<file path="src/rtl/alu_mdu.sv">
// alu_mdu: single-issue ALU with iterative multiply/divide unit.
//
// Ports:
//   clk, rst_n          clock, asynchronous active-low reset
//   in_valid, in_ready  request handshake (op, a, b captured on accept)
//   op[4:0]             operation select (op[4]=0: single-cycle ALU op)
//   a, b                XLEN-bit operands
//   out_valid,out_ready result handshake; result held while out_ready=0
//   result              registered XLEN-bit result
//   busy                high while a multiply or divide is iterating
//
// Build option: define ALU_MDU_DIV_EN to include div/divu/rem/remu. Without
// it those op codes complete in one cycle with result 0 and no divider
// datapath is built.

`timescale 1ns/1ps

module alu_mdu #(
  parameter int unsigned XLEN = 32,
  parameter int unsigned SHW  = $clog2(XLEN)
) (
  input  logic            clk,
  input  logic            rst_n,
  input  logic            in_valid,
  output logic            in_ready,
  input  logic [4:0]      op,
  input  logic [XLEN-1:0] a,
  input  logic [XLEN-1:0] b,
  output logic            out_valid,
  input  logic            out_ready,
  output logic [XLEN-1:0] result,
  output logic            busy
);

  localparam int unsigned CW = $clog2(XLEN);

  typedef enum logic [1:0] {
    S_IDLE = 2'd0,
    S_MUL  = 2'd1,
    S_DIV  = 2'd2,
    S_DONE = 2'd3
  } state_e;

  state_e            state_q, state_d;
  logic [XLEN-1:0]   result_q, result_d;
  logic              out_valid_q, out_valid_d;
  logic              busy_q, busy_d;
  // hi/lo: partial product (mul) or partial remainder / dividend-quotient (div)
  logic [XLEN-1:0]   hi_q, hi_d;
  logic [XLEN-1:0]   lo_q, lo_d;
  // multiplicand magnitude (mul) or divisor magnitude (div)
  logic [XLEN-1:0]   opnd_q, opnd_d;
  logic [CW-1:0]     cnt_q, cnt_d;
  logic [1:0]        sel_q, sel_d;
  // negate product (mul) or quotient (div) at the end
  logic              neg_q, neg_d;
`ifdef ALU_MDU_DIV_EN
  logic              rneg_q, rneg_d;
  logic              div0_q, div0_d;
`endif

  logic              accept;
  logic [XLEN-1:0]   alu_res;
  logic              mul_sa, mul_sb;
  logic [XLEN:0]     mul_sum;
  logic [XLEN-1:0]   mul_hi, mul_lo;
  logic [2*XLEN-1:0] mul_mag, mul_prod;
  logic [XLEN-1:0]   mul_res;
`ifdef ALU_MDU_DIV_EN
  logic              div_sgn;
  logic [XLEN:0]     div_sh;
  logic              div_ge;
  logic [XLEN-1:0]   div_hi, div_lo;
  logic [XLEN-1:0]   div_res;
`endif

  assign in_ready  = (state_q == S_IDLE) || ((state_q == S_DONE) && out_ready);
  assign accept    = in_valid && in_ready;
  assign out_valid = out_valid_q;
  assign result    = result_q;
  assign busy      = busy_q;

  // Single-cycle ALU result, computed straight from the request operands
  always_comb begin
    alu_res = '0;
    case (op)
      5'b00000: alu_res = a + b;
      5'b00001: alu_res = a - b;
      5'b00010: alu_res = a & b;
      5'b00011: alu_res = a | b;
      5'b00100: alu_res = a ^ b;
      5'b00101: alu_res = a >> b[SHW-1:0];
      5'b00110: alu_res = XLEN'($signed(a) >>> b[SHW-1:0]);
      5'b00111: alu_res = a << b[SHW-1:0];
      5'b01000: alu_res = {{(XLEN-1){1'b0}}, ($signed(a) < $signed(b))};
      5'b01001: alu_res = {{(XLEN-1){1'b0}}, (a < b)};
      5'b01110: alu_res = b;
      5'b01111: alu_res = a;
      default:  alu_res = '0;
    endcase
  end

  // Shift-add step on magnitudes: add multiplicand if lo LSB set, shift right
  always_comb begin
    mul_sa   = (op[1:0] == 2'b01) || (op[1:0] == 2'b10);
    mul_sb   = (op[1:0] == 2'b01);
    mul_sum  = {1'b0, hi_q} + (lo_q[0] ? {1'b0, opnd_q} : '0);
    mul_hi   = mul_sum[XLEN:1];
    mul_lo   = {mul_sum[0], lo_q[XLEN-1:1]};
    mul_mag  = {mul_hi, mul_lo};
    mul_prod = neg_q ? -mul_mag : mul_mag;
    mul_res  = (sel_q == 2'b00) ? mul_prod[XLEN-1:0] : mul_prod[2*XLEN-1:XLEN];
  end

`ifdef ALU_MDU_DIV_EN
  // Restoring step: shift next dividend bit into the remainder, subtract if it fits.
  // Divide-by-zero falls out naturally for the remainder (ends as |a|).
  always_comb begin
    div_sgn = ~op[0];
    div_sh  = {hi_q, lo_q[XLEN-1]};
    div_ge  = (div_sh >= {1'b0, opnd_q});
    div_hi  = div_ge ? (div_sh[XLEN-1:0] - opnd_q) : div_sh[XLEN-1:0];
    div_lo  = {lo_q[XLEN-2:0], div_ge};
    if (sel_q[1]) begin
      div_res = rneg_q ? -div_hi : div_hi;
    end else if (div0_q) begin
      div_res = '1;
    end else begin
      div_res = neg_q ? -div_lo : div_lo;
    end
  end
`endif

  // Next-state and output logic
  always_comb begin
    state_d     = state_q;
    result_d    = result_q;
    out_valid_d = out_valid_q;
    hi_d        = hi_q;
    lo_d        = lo_q;
    opnd_d      = opnd_q;
    cnt_d       = cnt_q;
    sel_d       = sel_q;
    neg_d       = neg_q;
`ifdef ALU_MDU_DIV_EN
    rneg_d      = rneg_q;
    div0_d      = div0_q;
`endif

    case (state_q)
      S_IDLE, S_DONE: begin
        if ((state_q == S_DONE) && out_ready) begin
          state_d     = S_IDLE;
          out_valid_d = 1'b0;
        end
        if (accept) begin
          cnt_d = '0;
          sel_d = op[1:0];
          if (!op[4]) begin
            result_d    = alu_res;
            out_valid_d = 1'b1;
            state_d     = S_DONE;
          end else if (op[3:2] == 2'b00) begin
            hi_d        = '0;
            opnd_d      = (mul_sa && a[XLEN-1]) ? -a : a;
            lo_d        = (mul_sb && b[XLEN-1]) ? -b : b;
            neg_d       = (mul_sa && a[XLEN-1]) ^ (mul_sb && b[XLEN-1]);
            out_valid_d = 1'b0;
            state_d     = S_MUL;
`ifdef ALU_MDU_DIV_EN
          end else if (op[3:2] == 2'b01) begin
            hi_d        = '0;
            lo_d        = (div_sgn && a[XLEN-1]) ? -a : a;
            opnd_d      = (div_sgn && b[XLEN-1]) ? -b : b;
            neg_d       = div_sgn && (a[XLEN-1] ^ b[XLEN-1]);
            rneg_d      = div_sgn && a[XLEN-1];
            div0_d      = (b == '0);
            out_valid_d = 1'b0;
            state_d     = S_DIV;
`endif
          end else begin
            result_d    = '0;
            out_valid_d = 1'b1;
            state_d     = S_DONE;
          end
        end
      end
      S_MUL: begin
        hi_d  = mul_hi;
        lo_d  = mul_lo;
        cnt_d = cnt_q + CW'(1);
        if (cnt_q == CW'(XLEN-1)) begin
          result_d    = mul_res;
          out_valid_d = 1'b1;
          state_d     = S_DONE;
        end
      end
      S_DIV: begin
`ifdef ALU_MDU_DIV_EN
        hi_d  = div_hi;
        lo_d  = div_lo;
        cnt_d = cnt_q + CW'(1);
        if (cnt_q == CW'(XLEN-1)) begin
          result_d    = div_res;
          out_valid_d = 1'b1;
          state_d     = S_DONE;
        end
`else
        state_d = S_IDLE;
`endif
      end
      default: state_d = S_IDLE;
    endcase

    busy_d = (state_d == S_MUL) || (state_d == S_DIV);
  end

  // State and output registers; reset discards any in-flight operation
  always_ff @(posedge clk or negedge rst_n) begin
    if (!rst_n) begin
      state_q     <= S_IDLE;
      result_q    <= '0;
      out_valid_q <= 1'b0;
      busy_q      <= 1'b0;
      hi_q        <= '0;
      lo_q        <= '0;
      opnd_q      <= '0;
      cnt_q       <= '0;
      sel_q       <= '0;
      neg_q       <= 1'b0;
`ifdef ALU_MDU_DIV_EN
      rneg_q      <= 1'b0;
      div0_q      <= 1'b0;
`endif
    end else begin
      state_q     <= state_d;
      result_q    <= result_d;
      out_valid_q <= out_valid_d;
      busy_q      <= busy_d;
      hi_q        <= hi_d;
      lo_q        <= lo_d;
      opnd_q      <= opnd_d;
      cnt_q       <= cnt_d;
      sel_q       <= sel_d;
      neg_q       <= neg_d;
`ifdef ALU_MDU_DIV_EN
      rneg_q      <= rneg_d;
      div0_q      <= div0_d;
`endif
    end
  end

endmodule

</file>
<file path="config.mk">
export PLATFORM = ihp-sg13g2
export DESIGN_NAME = alu_mdu
export DESIGN_NICKNAME = d
export VERILOG_FILES = /design/src/rtl/alu_mdu.sv
export SDC_FILE = /design/constraint.sdc
export NUM_CORES = 1
export LEC_CHECK = 0
export BUFFER_PORTS_ARGS = -buffer_cell sg13g2_buf_4
export CORE_AREA = 18 18 266 330
export DETAILED_ROUTE_END_ITERATION = 16
export DIE_AREA = 0 0 284 348
export PLACE_DENSITY = 0.65
export SLEW_MARGIN = 20
export SYNTH_ARGS = -nofsm -noshare
export SYNTH_HDL_FRONTEND = slang
export SYNTH_SLANG_ARGS = --single-unit
</file>
<file path="constraint.sdc">
create_clock -name clk -period 4 [get_ports clk]
set_input_delay 0.8 -clock clk [delete_from_list [all_inputs] [get_ports clk]]
set_output_delay 0.8 -clock clk [all_outputs]
set_load 0.1 [all_outputs]
</file>
==> After elaboration in Yosys (flattened, before gate mapping) <==
Index checks and enable logic that the tools add are counted.
Widths: inputs -> output; s select.
{ "op_classes": {"n_shift": 3, "eq_ne": 25, "n_reduce_logical": 19, "order_cmp": 2, "bitwise": 4, "n_mux": 33, "addsub": 7} }
{ "op_table": {"columns": ["op", "n"], "rows": [
  ["$mux 32", 14],
  ["$pmux 32 s12", 1],
  ["$pmux 32 s2", 3],
  ["$lt 32x32->1", 2],
  ["$mux 64", 1],
  ["$neg 32->32", 2],
  ["$neg 64->64", 1],
  ["$add 32x32->33", 1],
  ["$add 32x32->32", 1],
  ["$and 32x32->32", 1],
  ["$or 32x32->32", 1],
  ["$shl 32x5->32", 1],
  ["$shr 32x5->32", 1],
  ["$sshr 32x5->32", 1],
  ["$sub 32x32->32", 1],
  ["$xor 32x32->32", 1],
  ["$eq 5x3->1 const B", 4],
  ["$eq 5x4->1 const B", 4],
  ["$reduce_and 4->1", 3],
  ["$eq 5x2->1 const B", 2],
  ["$mux 2", 5],
  ["$pmux 5 s2", 1],
  ["$eq 2x2->1 const B", 4],
  ["$ne 2x2->1 const B", 4],
  ["other kinds (18)", 33]
]} }
{ "totals": {"reg_bits": 140, "in_bits": 73, "word_cells": 103, "output_inout_bits": 35} }

==> Depth between registers and ports, before layout <==
Gate-level depths: netlist of run 1.
{ "logic_depth": {"ltp_word": 8, "mapped_depth": 23, "ltp_nobuf": 15} }

==> Worst setup path before layout of run 1 <==
OpenSTA, ideal clock, no wires.
{ "synth_timing": {"path_kind": "input to register", "startpoint": "in b[0]", "endpoint": "reg result_q[30], in the netlist result[30]", "path_buffers": 5, "stages": 20, "t_arrival_ns": 2.950, "slack_ns": 0.912, "t_required_ns": 3.862, "setup_ns": 0.138, "path_cell_list": "buf_4 a21o_1 a221oi_1 buf_1 o21ai_1 a21oi_1 a221oi_1 a221oi_1 buf_1 a21oi_1 a21o_1 o21ai_1 buf_1 o21ai_1 buf_1 nand4_1 a22oi_1 a22oi_1 mux2_1 a221oi_1"} }
{ "synth_between": {"elab_chain_cells": 5, "word_cells_on_any_way": 9, "cone_classes": "2 x add/sub; 3 x shift; 4 x mux"} }
{ "synth_lines": {"columns": ["element", "line", "text"], "rows": [
  ["start: declaration", "28", "input logic [XLEN-1:0] b,"],
  ["$sub 32x32->32, or another cell as far along", "88", "5'b00001: alu_res = a - b;"],
  ["$pmux 32 s12 (*)", "86", "case (op)"],
  ["$mux 32 (*)", "159", "if (!op[4]) begin"],
  ["$mux 32 (*)", "156", "if (accept) begin"],
  ["$pmux 32 s2 (*)", "150", "case (state_q)"],
  ["end signal: assignment", "237", "result_q <= result_d;"],
  ["end: declaration", "45", "logic [XLEN-1:0] result_q, result_d;"]
]} }
Mark *: on every way between the ends. The rest lies on a longest branch, timed or not. The select of a mux whose other input is x is not followed.
A chain may end at the register's enable or synchronous reset.

==> Final worst setup path of run 1 <==
{ "layout_timing": {"startpoint": "reg lo_q[0]", "endpoint": "reg result_q[29], in the netlist result[29]"} }
{ "layout_between": {"elab_chain_cells": 7} }
{ "layout_lines": {"columns": ["element", "line", "text"], "rows": [
  ["start: declaration", "50", "logic [XLEN-1:0] lo_q, lo_d;"],
  ["start signal: assignment", "241", "lo_q <= lo_d;"],
  ["$mux 32 (*)", "107", "mul_sum = {1'b0, hi_q} + (lo_q[0] ? {1'b0, opnd_q} : '0);"],
  ["$add 32x32->33 (*)", "107", null],
  ["$neg 64->64", "111", "mul_prod = neg_q ? -mul_mag : mul_mag;"],
  ["$mux 64 (*)", "111", null],
  ["$mux 32 (*)", "112", "mul_res = (sel_q == 2'b00) ? mul_prod[XLEN-1:0] : mul_prod[2*XLEN-1:XLEN];"],
  ["$mux 32 (*)", "192", "if (cnt_q == CW'(XLEN-1)) begin"],
  ["$pmux 32 s2 (*)", "150", null]
]} }
Marks and branches as above.

==> results of run 1 <==
==> layout by cell type, fill, tap and decap left out, drive strengths merged, types with 39 or more instances in the layout <==
cell      n
mux2    136
nand3   135
a21oi   255
nor4     39
nor2    312
xnor2   141
dfrbpq  140
a22oi    98
nand2   337
a221oi   81
nor3     80
a21o     82
buf     481
and2     69
xor2     77
o21ai   403
inv     119
nand2b   61
nor2b    70
==> metrics by stage <==
stage | cell area (um2) | std cells | worst slack (ps)
after CTS | 39430 | 3265 | 449.6
after global routing | 39430 | 3265 | 46.26
final | 39430 | 3265 | 399.4
after floorplan | 37120 | 3216 | 912.2
after global placement | 37140 | 3204 | 316.4
after detailed placement | 37140 | 3204 | 215.5
==> power breakdown <==
group	total [W]	internal, W	switching [W]
clock	0.00241	0.00178	0.000628
combinational	0.00525	0.00185	0.00340
sequential	0.00330	0.00280	0.000500
total	0.0110	0.00643	0.00453
==> final cells by class <==
cell class                 count  share of cell area [%]
multi-input combinational   2525                   65.35
inverter                     107                   1.491
clock buffer                  49                   5.637
sequential                   140                   17.39
timing repair buffer         432                   9.963
clock inverter                12                  0.1657
==> routing by layer <==
layer / GRT usage (%) / wire length (um) / vias to the layer above
Metal5: 0 / 285 / -
Metal4: 2.687 / 13140 / 38
Metal3: 19.13 / 42030 / 1474
Metal2: 34.75 / 50240 / 11090
Metal1: - / - / 11210
==> worst max path at each step <==
stage / from / cells past startpoint / endpoint / slack [ps]
after floorplan: b[0] / 20 / result[30] / 910
after global placement: b[0] / 16 / result[30] / 320
after detailed placement: a[0] / 17 / result[0] / 220
after CTS: lo_q[0] / 17 / result[30] / 450
after global routing: opnd_q[0] / 15 / result[30] / 50
final: lo_q[0] / 17 / result[29] / 400
==> registers in the layout, indices dropped and copies added, names as in the netlist <==
register   count
busy           1
cnt_q          5
hi_q          32
lo_q          32
neg_q          1
opnd_q        32
out_valid      1
result        32
sel_q          2
state_q        2
==> critical path, delay by kind of cell (launching register included) <==
kind,cells,cell delay [ps]
AOI/OAI and AO/OA,9,1570
and+or+nand+nor,4,890
xor gates and xnor gates,2,360
buffers and inverters,2,350
DFF,1,280
==> cell families (layout without fill, tap and decap cells) <==
logic type | count (synthesis) | after routing | share of synthesized area [%]
mux | 138 | 138 | 6.854
xor+xnor | 218 | 218 | 8.526
simple gates | 1250 | 1250 | 29.05
buf+inv | 551 | 600 | 12.11
flops | 140 | 140 | 18.48
compound gates | 919 | 919 | 24.99
==> summary.txt, run 1 <==
Detailed routing
  • Final wirelength: 105.7 mm
  • Routed WL per cell: 32.37 um
  • Drt via density: 7.293
  • Final antenna-violating net count: 0
  • DRC violation count after routing: 0
  • DRT iter0 DRCs: 2,142
  • Via Count: 23,810
  • DR pass1 iterations: 5

Layout
  • Share of post-route cells with drive strength above 1: 6.034%
  • Final Util: 51.36%
  • Fill count: 4,654
  • Antenna diodes: 0
  • Multi-input logic area: 25,770 um2
  • Area delta synth->final: 6.222%
  • NumNets Final: 3,328
  • Register area: 6858 um2

STA
  • Final period util: 90.01%
  • Period minus WS final: 3601 ps
  • Max-fanout violation count: 1
  • Max Fclk: 277.7 MHz
  • Final setup TNS: 0 ps
  • RSZ-0062 raised after global routing: false
  • Actual slew at the worst max-slew pin: 699.2 ps
  • Final Hold Vio Count: 0
  • Skew final: 15.45 ps
  • Final Setup Violations: 0
  • Final-report max-slew violation count: 0
  • Fin Hold WS: 279.2 ps
  • Max_slew headroom: 72.11%

Setup path
  • CP max FO: 8
  • FF-to-FF Start: lo_q[0]
  • R2R Setup Slk: 400 ps
  • Crit-path cells: buf_2 > buf_1 > o21ai_1 > nand2_1 > a221oi_1 > o21ai_1 > a221oi_1 > nor3_1 > a21oi_2 > a22oi_1 > xnor2_1 > nand4_1 > nor4_2 > a21oi_1 > xor2_1 > o21ai_1 > a221oi_1
  • R2R depth: 17
  • CP Capture Type: flip-flop
  • Data arrival, critical path: 3750 ps
  • Reg-to-reg endpoint: result[29]
  • WS Path Type: flip-flop to flip-flop
  • Crit-path max cell delay: 410 ps
  • Worst EP required: 4150 ps
  • Worst Setup Start Kind: flip-flop
  • Critical-path top delay cell: o21ai_1

Synthesis
  • Post-synth top area share: 18.48%
  • Commonest cells post-synth: o21ai_1 (403), nand2_1 (335), buf_1 (331)
  • Yosys top cell by area: dfrbpq_1
  • Synth Area per Inst: 11.54 um2
  • Syn nets: 3,289
  • Cell variety after synth: 41
  • Main synth FF type: dfrbpq_1
  • Synthesized area: 37,120 um2
  • Seq/Total Area, Yosys: 18.48%
  • Count leader, synth: o21ai_1
  • Post-synthesis sequential element count: 140
  • Cells after Synth: 3,216
  • Area contributors post-synth: dfrbpq_1 (18%), o21ai_1 (9.9%), mux2_1 (6.6%), nand2_1 (6.6%), buf_1 (6.5%)
  • Ys Warns: 1

Placed design
  • Buffers on Ports: 107
  • GPL Wtd Cong: 0.6409
  • Dpl hpwl: 89.00 mm

CTS
  • Clock Pin Slew Worst Setup and Hold Paths: 20 ps
  • H-tree depth: 5
  • Post-CTS sizing: 0
  • Clk buf depth: 3
  • Hold_buf cts: 0
  • CTS tree: built
  • Post-CTS Setup Bufs: 0
  • Clock root buffer: buf_16
  • CTS buffer count: 49
  • CTS sink cnt: 140
  • Worst-Skew Late Latency: 300 ps

Floorplanning
  • I/O pins: 108
  • Core Area: 76,770 um2
  • Row cnt: 82
  • Tap cells: 0
  • Starting Density: 48.35%
  • Total die area: 98,830 um2
  • Die W: 284 um
  • Die height: 348 um

Hold path
  • Hold Crit Endpoint: result[14]
  • Worst hold path type: flip-flop to flip-flop
  • Hold depth: 2
  • Hold Startpoint: result[14]

Outcome
  • Failing checks: fanout limit
  • Status: finished with violations

Global routing
  • Vias in the first global route: 21,930
  • Pin count of the biggest net entering global routing: 17
  • Grt ovf: 0
  • Gr usage total: 13.66%
  • First-pass GRT wire length: 156.9 mm
  • Initial antenna violation count: 0

Power and ir drop
  • Max rail drop VDD: 10.29 mV
  • Power per Cell Area: 278.1 nW/um2
  • Leakage Power: 2524 nW
  • Tot Pwr: 0.01096 W

Flow run
  • Max-cap violations: 0
Note: power is estimated with default switching activity, not from simulation.
==> inputs of run 2 (changes only) <==
- ABC_AREA: unset -> 1
- CORE_AREA: 18 18 266 330 -> 18 18 244 304
- DIE_AREA: 0 0 284 348 -> 0 0 262 322
- PLACE_DENSITY: 0.65 -> 0.66
==> summary.txt, run 2 <==
Power and ir drop
  • Tot Pwr: 0.01004 W (-8.4%)
  • Clock power frac: 24.0% (+2.0 points)
  • Power per Cell Area: 285.2 nW/um2 (+2.6%)
  • Leakage Power: 1947 nW (-23%)
  • Comb power frac: 44.7% (-3.2 points)
  • Sequential share of power: 31.3% (+1.2 points)
  • NetSw: 0.003981 W (-12%)
  • Net Sw Frac: 39.64% (-1.7 points)
  • P_int: 0.006059 W (-5.8%)
  • Max rail drop VDD: 5.133 mV (-50%)

Synthesis
  • Commonest cells post-synth: nand2_1 (537), inv_1 (378), a21oi_1 (342)
  • Main synth FF type: dfrbpq_1
  • Area contributors post-synth: dfrbpq_1 (22%), nand2_1 (13%), a21oi_1 (10%), o21ai_1 (8.4%), nor2_1 (7.8%)
  • Syn nets: 3,075 (-6.5%)
  • Ys Warns: 1 (unchanged)
  • Yosys top cell by area: dfrbpq_1
  • Post-synthesis sequential element count: 140 (unchanged)
  • Synth Area per Inst: 10.32 um2 (-11%)
  • Cells after Synth: 3,002 (-6.7%)
  • Count leader, synth: nand2_1
  • Cell variety after synth: 31 (-24%)
  • Synthesized area: 30,970 um2 (-17%)
  • Seq/Total Area, Yosys: 22.15% (+3.7 points)
  • Post-synth top area share: 22.15% (+3.7 points)

CTS
  • CTS buffer count: 49 (unchanged)
  • Clock root buffer: buf_16
  • Worst-Skew Late Latency: 290 ps (about the same)
  • H-tree depth: 5 (unchanged)
  • Clk buf depth: 3 (unchanged)
  • Hold_buf cts: 0 (unchanged)
  • CTS tree: built
  • CTS sink cnt: 140 (unchanged)
  • Clock Pin Slew Worst Setup and Hold Paths: 20 ps (about the same)

Detailed routing
  • Drt via density: 6.647 (-8.9%)
  • Final antenna-violating net count: 0 (unchanged)
  • DRC violation count after routing: 0 (unchanged)
  • Final wirelength: 90.65 mm (-14%)
  • DR pass1 iterations: 5 (unchanged)
  • DRT iter0 DRCs: 2,003 (-6.5%)
  • Routed WL per cell: 28.12 um (-13%)
  • Via Count: 21,420 (-10%)

Setup path
  • CP Launch Point: lo_q[1]
  • CP max FO: 4 (-4)
  • CP Capture Type: flip-flop
  • Delay-heaviest family, CP: simple AND/OR/NAND/NOR gates
  • Worst Setup Start Kind: flip-flop
  • Crit-path max cell delay: 190 ps (-220 ps)
  • Critical-path top delay cell: dfrbpq_2
  • FF-to-FF Start: lo_q[1]
  • Worst EP required: 4170 ps (+20 ps)
  • Critical path buffer and inverter count: 1 (-1)
  • WS Path Type: flip-flop to flip-flop
  • Data arrival, critical path: 3980 ps (+230 ps)

Layout
  • NumNets Final: 3,286 (-1.3%)
  • Final Util: 55.06% (+3.7 points)
  • Fill count: 3,913 (-16%)
  • Antenna diodes: 0 (unchanged)
  • Area delta synth->final: 13.69%
  • Layout Cells excl Fill: 3,223 (-1.3%)
  • Share of post-route cells with drive strength above 1: 6.267% (+0.23 points)
  • Multi-input logic area: 20,350 um2 (-21%)
  • Most frequent cells in the layout: nand2_1 (531), inv_1 (389), a21oi_1 (339)
  • Commonest non-fill, non-tap cell in the layout: nand2_1
  • Register area: 6864 um2 (about the same)

Placed design
  • Pre-CTS WS: -8.089 ps (-223.6 ps)
  • Buffers on Ports: 107 (unchanged)
  • Dpl hpwl: 75.48 mm (-15%)
  • Post-Place Cells: 3,118 (-2.7%)
  • GPL Wtd Cong: 0.6692 (+4.4%)

Hold path
  • Worst hold path type: flip-flop to flip-flop
  • Hold Startpoint: sel_q[0]

STA
  • Final period util: 95.30% (+5.3 points)
  • Actual slew at the worst max-slew pin: 497.3 ps (-201.9 ps)
  • Max Fclk: 262.3 MHz (-5.6%)
  • Final Hold Vio Count: 0 (unchanged)
  • Period minus WS final: 3812 ps (+211.6 ps)
  • Final Setup Violations: 0 (unchanged)
  • Max_slew headroom: 80.17% (+8.1 points)
  • Setup slack after layout: 187.9 ps (-211.6 ps)
  • Fin Hold WS: 287.7 ps (+8.512 ps)
  • Max-fanout violation count: 1 (unchanged)
  • Final-report max-slew violation count: 0 (unchanged)
  • RSZ-0062 raised after global routing: true
  • Skew final: 7.431 ps (-8.018 ps)

Floorplanning
  • Tap cells: 0 (unchanged)
  • I/O pins: 108 (unchanged)
  • Total die area: 84,360 um2 (-15%)
  • Die height: 322 um (-7.5%)
  • Row cnt: 75 (-8.5%)
  • Core Area: 63,960 um2 (-17%)
  • Die W: 262 um (-7.7%)
  • Starting Density: 48.43% (+0.078 points)

Global routing
  • Pin count of the biggest net entering global routing: 17 (unchanged)
  • Initial antenna violation count: 0 (unchanged)
  • Grt ovf: 0 (unchanged)
  • First-pass GRT wire length: 134.8 mm (-14%)
  • Vias in the first global route: 19,710 (-10%)
  • Gr usage total: 13.78% (+0.12 points)

Outcome
  • Failing checks: fanout limit
  • Status: finished with violations

Flow run
  • Max-cap violations: 0 (unchanged)
==> run 2: power by group through the flow <==
| stage | Sequential, W | Combinational, W | Clock, W |
|---|---|---|---|
| after floorplan | 0.00349 | 0.00272 | 0 |
| after global placement | 0.00314 | 0.00423 | 0 |
| after detailed placement | 0.00315 | 0.00431 | 0 |
| after CTS | 0.00314 | 0.00434 | 0.00242 |
| after global routing | 0.00320 | 0.00493 | 0.00250 |
| final | 0.00315 | 0.00449 | 0.00241 |
==> run 2: cells by family after synthesis <==
kind of cell,share of synthesized area [%]
AND/OR/NAND/NOR,35.53
AO/OA/AOI/OAI,23.81
buffers and inverters,12.38
flip-flops,22.15
XOR/XNOR,4.781
multiplexers,1.347
==> run 2: repair_timing <==
action | in CTS | in global routing
endpoints found under the hold margin | 0 | 0
endpoints found under the setup margin | 0 | 14
setup buffers | 0 | 44
gates resized for setup | 0 | 23
==> run 2: worst register-to-register path: cells and delay by family (launching register included) <==
family                 cells  stage delay (ps)
DFF                        1              190
and+or+nand+nor           32             3400
buffers and inverters      1              120
==> run 2: metal layers <==
layer	vias up	track usage [%]	wire length, um	part of all wire, %
Metal1	10380	-	-	-
Metal3	1204	19.67	36320	40
Metal4	25	1.810	10120	11
Metal2	9818	35.61	44040	49
Metal5	-	0	153	0.17
==> run 2: final timing paths <==
| kind | end | slack, ps | cells after the start |
|---|---|---|---|
| worst max-delay path | result[29] | 190 | 33 |
| max in group asynchronous | state_q[1] | 2420 | 5 |
| worst min-delay path | sel_q[0] | 290 | 2 |
| worst min register to register | sel_q[0] | 290 | 2 |
| worst max register to register | result[29] | 190 | 33 |
| min in group asynchronous | hi_q[8] | 760 | 1 |
==> run 2: cell type report <==
class	count	area share (%)
timing repair buffer	394	10.36
clock buffer	49	6.312
inverter	378	5.848
clock inverter	12	0.1855
multi-input combinational	2250	57.80
sequential	140	19.49
==> run 2: through the flow <==
| step | TNS [ps] | cell area (um2) |
|---|---|---|
| 2_1_floorplan | 0 | 30970 |
| 3_3_place_gp | 0 | 32510 |
| 3_5_place_dp | -8.089 | 32510 |
| 4_1_cts | 0 | 34800 |
| 5_1_grt | -183.2 | 35210 |
| 6_report | 0 | 35210 |
==> inputs of run 3 (changes only) <==
- CORE_AREA: 18 18 244 304 -> 18 18 223 277
- DIE_AREA: 0 0 262 322 -> 0 0 241 295
- PLACE_DENSITY: 0.66 -> 0.78
==> summary.txt, run 3 (same netlist as run 2, synthesis figures left out) <==
CTS
  • Hold_buf cts: 0 (unchanged)
  • CTS buffer count: 49 (unchanged)
  • H-tree depth: 5 (unchanged)
  • CTS sink cnt: 140 (unchanged)
  • CTS tree: built
  • Clk buf depth: 3 (unchanged)
  • Clock root buffer: buf_8
  • Worst-Skew Late Latency: 380 ps (+90 ps)
  • Clock Pin Slew Worst Setup and Hold Paths: 30 ps (about the same)

Detailed routing
  • Final wirelength: 87.72 mm (-3.2%)
  • Routed WL per cell: 27.41 um (-2.5%)
  • Metal3 WL: 33.93 mm (-6.6%)
  • Via Count: 21,780 (+1.7%)
  • Drt via density: 6.806 (+2.4%)
  • Metal4 routed WL: 13.51 mm (+33%)
  • Final antenna-violating net count: 0 (unchanged)
  • DR pass1 iterations: 5 (unchanged)
  • DRT iter0 DRCs: 2,154 (+7.5%)
  • DRC violation count after routing: 0 (unchanged)
  • Metal2 WL: 40.13 mm (-8.9%)

STA
  • Skew final: 12.20 ps (+4.772 ps)
  • Final setup TNS: 0 ps (unchanged)
  • Max_slew headroom: 76.52% (-3.6 points)
  • Max-fanout violation count: 1 (unchanged)
  • Final period util: 95.16% (-0.15 points)
  • Final Setup Violations: 0 (unchanged)
  • Max Fclk: 262.7 MHz (+0.15%)
  • Fin Hold WS: 289.6 ps (+1.901 ps)
  • Final-report max-slew violation count: 0 (unchanged)
  • Period minus WS final: 3806 ps (-5.872 ps)
  • Actual slew at the worst max-slew pin: 588.8 ps (+91.48 ps)
  • Final Hold Vio Count: 0 (unchanged)

Placed design
  • Dpl hpwl: 72.89 mm (-3.4%)
  • GPL Wtd Cong: 0.6707 (+0.22%)
  • Buffers on Ports: 107 (unchanged)
  • Placed cell area: 32,500 um2 (about the same)
  • Post-Place Cells: 3,115 (-0.096%)

Global routing
  • Vias in the first global route: 19,460 (-1.2%)
  • Pin count of the biggest net entering global routing: 17 (unchanged)
  • Grt ovf: 0 (unchanged)
  • First-pass GRT wire length: 131.7 mm (-2.3%)
  • Initial antenna violation count: 0 (unchanged)
  • Gr usage total: 16.00% (+2.2 points)

Floorplanning
  • Die height: 295 um (-8.4%)
  • Total die area: 71,100 um2 (-16%)
  • Row cnt: 68 (-9.3%)
  • Die W: 241 um (-8.0%)
  • Core Area: 52,560 um2 (-18%)
  • I/O pins: 108 (unchanged)
  • Starting Density: 58.93% (+11 points)
  • Tap cells: 0 (unchanged)

Setup path
  • Critical-path top delay cell: dfrbpq_2
  • Data arrival, critical path: 4070 ps (+90 ps)
  • CP Capture Type: flip-flop
  • WS Path Type: flip-flop to flip-flop
  • Critical path buffer and inverter count: 1 (unchanged)
  • Worst EP required: 4260 ps (+90 ps)
  • Delay-heaviest family, CP: simple AND/OR/NAND/NOR gates
  • Worst Setup Start Kind: flip-flop
  • Crit-path max cell delay: 210 ps (+20 ps)
  • CP max FO: 6 (+2)

Power and ir drop
  • Comb power frac: 47.9% (+3.2 points)
  • P_int: 0.005446 W (-10%)
  • Sequential share of power: 33.6% (+2.3 points)
  • Max rail drop VDD: 8.219 mV (+60%)
  • Power per Cell Area: 272.4 nW/um2 (-4.5%)
  • Clock power frac: 18.5% (-5.5 points)
  • Leakage Power: 1295 nW (-34%)
  • Net Sw Frac: 41.70% (+2.1 points)
  • NetSw: 0.003896 W (-2.1%)

Layout
  • Fill count: 2,951 (-25%)
  • NumNets Final: 3,263 (-0.70%)
  • Commonest non-fill, non-tap cell in the layout: nand2_1
  • Area delta synth->final: 10.74%
  • Layout Cells excl Fill: 3,200 (-0.71%)
  • Register area: 6862 um2 (about the same)
  • Multi-input logic area: 20,320 um2 (-0.15%)
  • Antenna diodes: 0 (unchanged)
  • Final Util: 65.26% (+10 points)
  • Design Area, Final: 34,300 um2 (-2.6%)
  • Most frequent cells in the layout: nand2_1 (536), inv_1 (389), a21oi_1 (340)
  • Share of post-route cells with drive strength above 1: 6.156% (-0.11 points)

Hold path
  • Worst hold path type: flip-flop to flip-flop

Outcome
  • Status: finished with violations
  • Failing checks: fanout limit

Flow run
  • Max-cap violations: 0 (unchanged)
-- run 3: cell count changes in the layout (fill, tap and decap cells not counted), sizes merged --
cell	delta
buf	-23
-- run 3: worst reg2reg max path, delay by kind of cell (launching register included) --
| kind | cells | stage delay, ps |
|---|---|---|
| buffers and inverters | 1 | 110 |
| DFF | 1 | 210 |
| and+or+nand+nor | 32 | 3400 |
-- run 3: area by class of cell --
cell class                 instances  share of cell area (%)
multi-input combinational       2250                   59.25
clock buffer                      49                   4.385
timing repair buffer             371                   10.17
inverter                         378                   6.004
sequential                       140                   20.01
clock inverter                    12                  0.1904
-- run 3: path summary, 6_finish.rpt --
check	from	to	slack, ps	cells after the start
min in group asynchronous	rst_n	result[2]	640	1
max in group asynchronous	rst_n	opnd_q[24]	2400	5
hold reg to reg	hi_q[29]	hi_q[29]	290	2
hold / removal	hi_q[29]	hi_q[29]	290	2
setup / recovery	lo_q[1]	result[29]	190	33
setup reg to reg	lo_q[1]	result[29]	190	33
-- run 3: what timing repair did --
action | CTS | global route
gates resized for setup | 0 | 13
setup buffers | 0 | 24
endpoints found under the hold margin | 0 | 0
setup endpoints to repair | 0 | 14
-- run 3: stage by stage --
| stage | setup slack [ps] | total power (W) |
|---|---|---|
| 2_1_floorplan | 391.9 | 0.006207 |
| 3_3_place_gp | 149.0 | 0.007294 |
| 3_5_place_dp | -11.14 | 0.007436 |
| 4_1_cts | 102.5 | 0.009216 |
| 5_1_grt | -89.54 | 0.009875 |
| 6_report | 193.7 | 0.009344 |
-- run 3: routing by layer --
layer	track usage, %	vias to the layer above	share of wire, %
Metal1	-	10350	-
Metal2	41.56	9818	46
Metal5	0	-	0.16
Metal4	3.335	40	15
Metal3	21.81	1573	39
-- run 3: power by group through the flow --
| stage | sequential [W] | clock, W | combinational (W) |
|---|---|---|---|
| 2_1_floorplan | 0.00349 | 0 | 0.00272 |
| 3_3_place_gp | 0.00312 | 0 | 0.00418 |
| 3_5_place_dp | 0.00314 | 0 | 0.00430 |
| 4_1_cts | 0.00313 | 0.00174 | 0.00435 |
| 5_1_grt | 0.00319 | 0.00181 | 0.00488 |
| 6_report | 0.00314 | 0.00173 | 0.00447 |
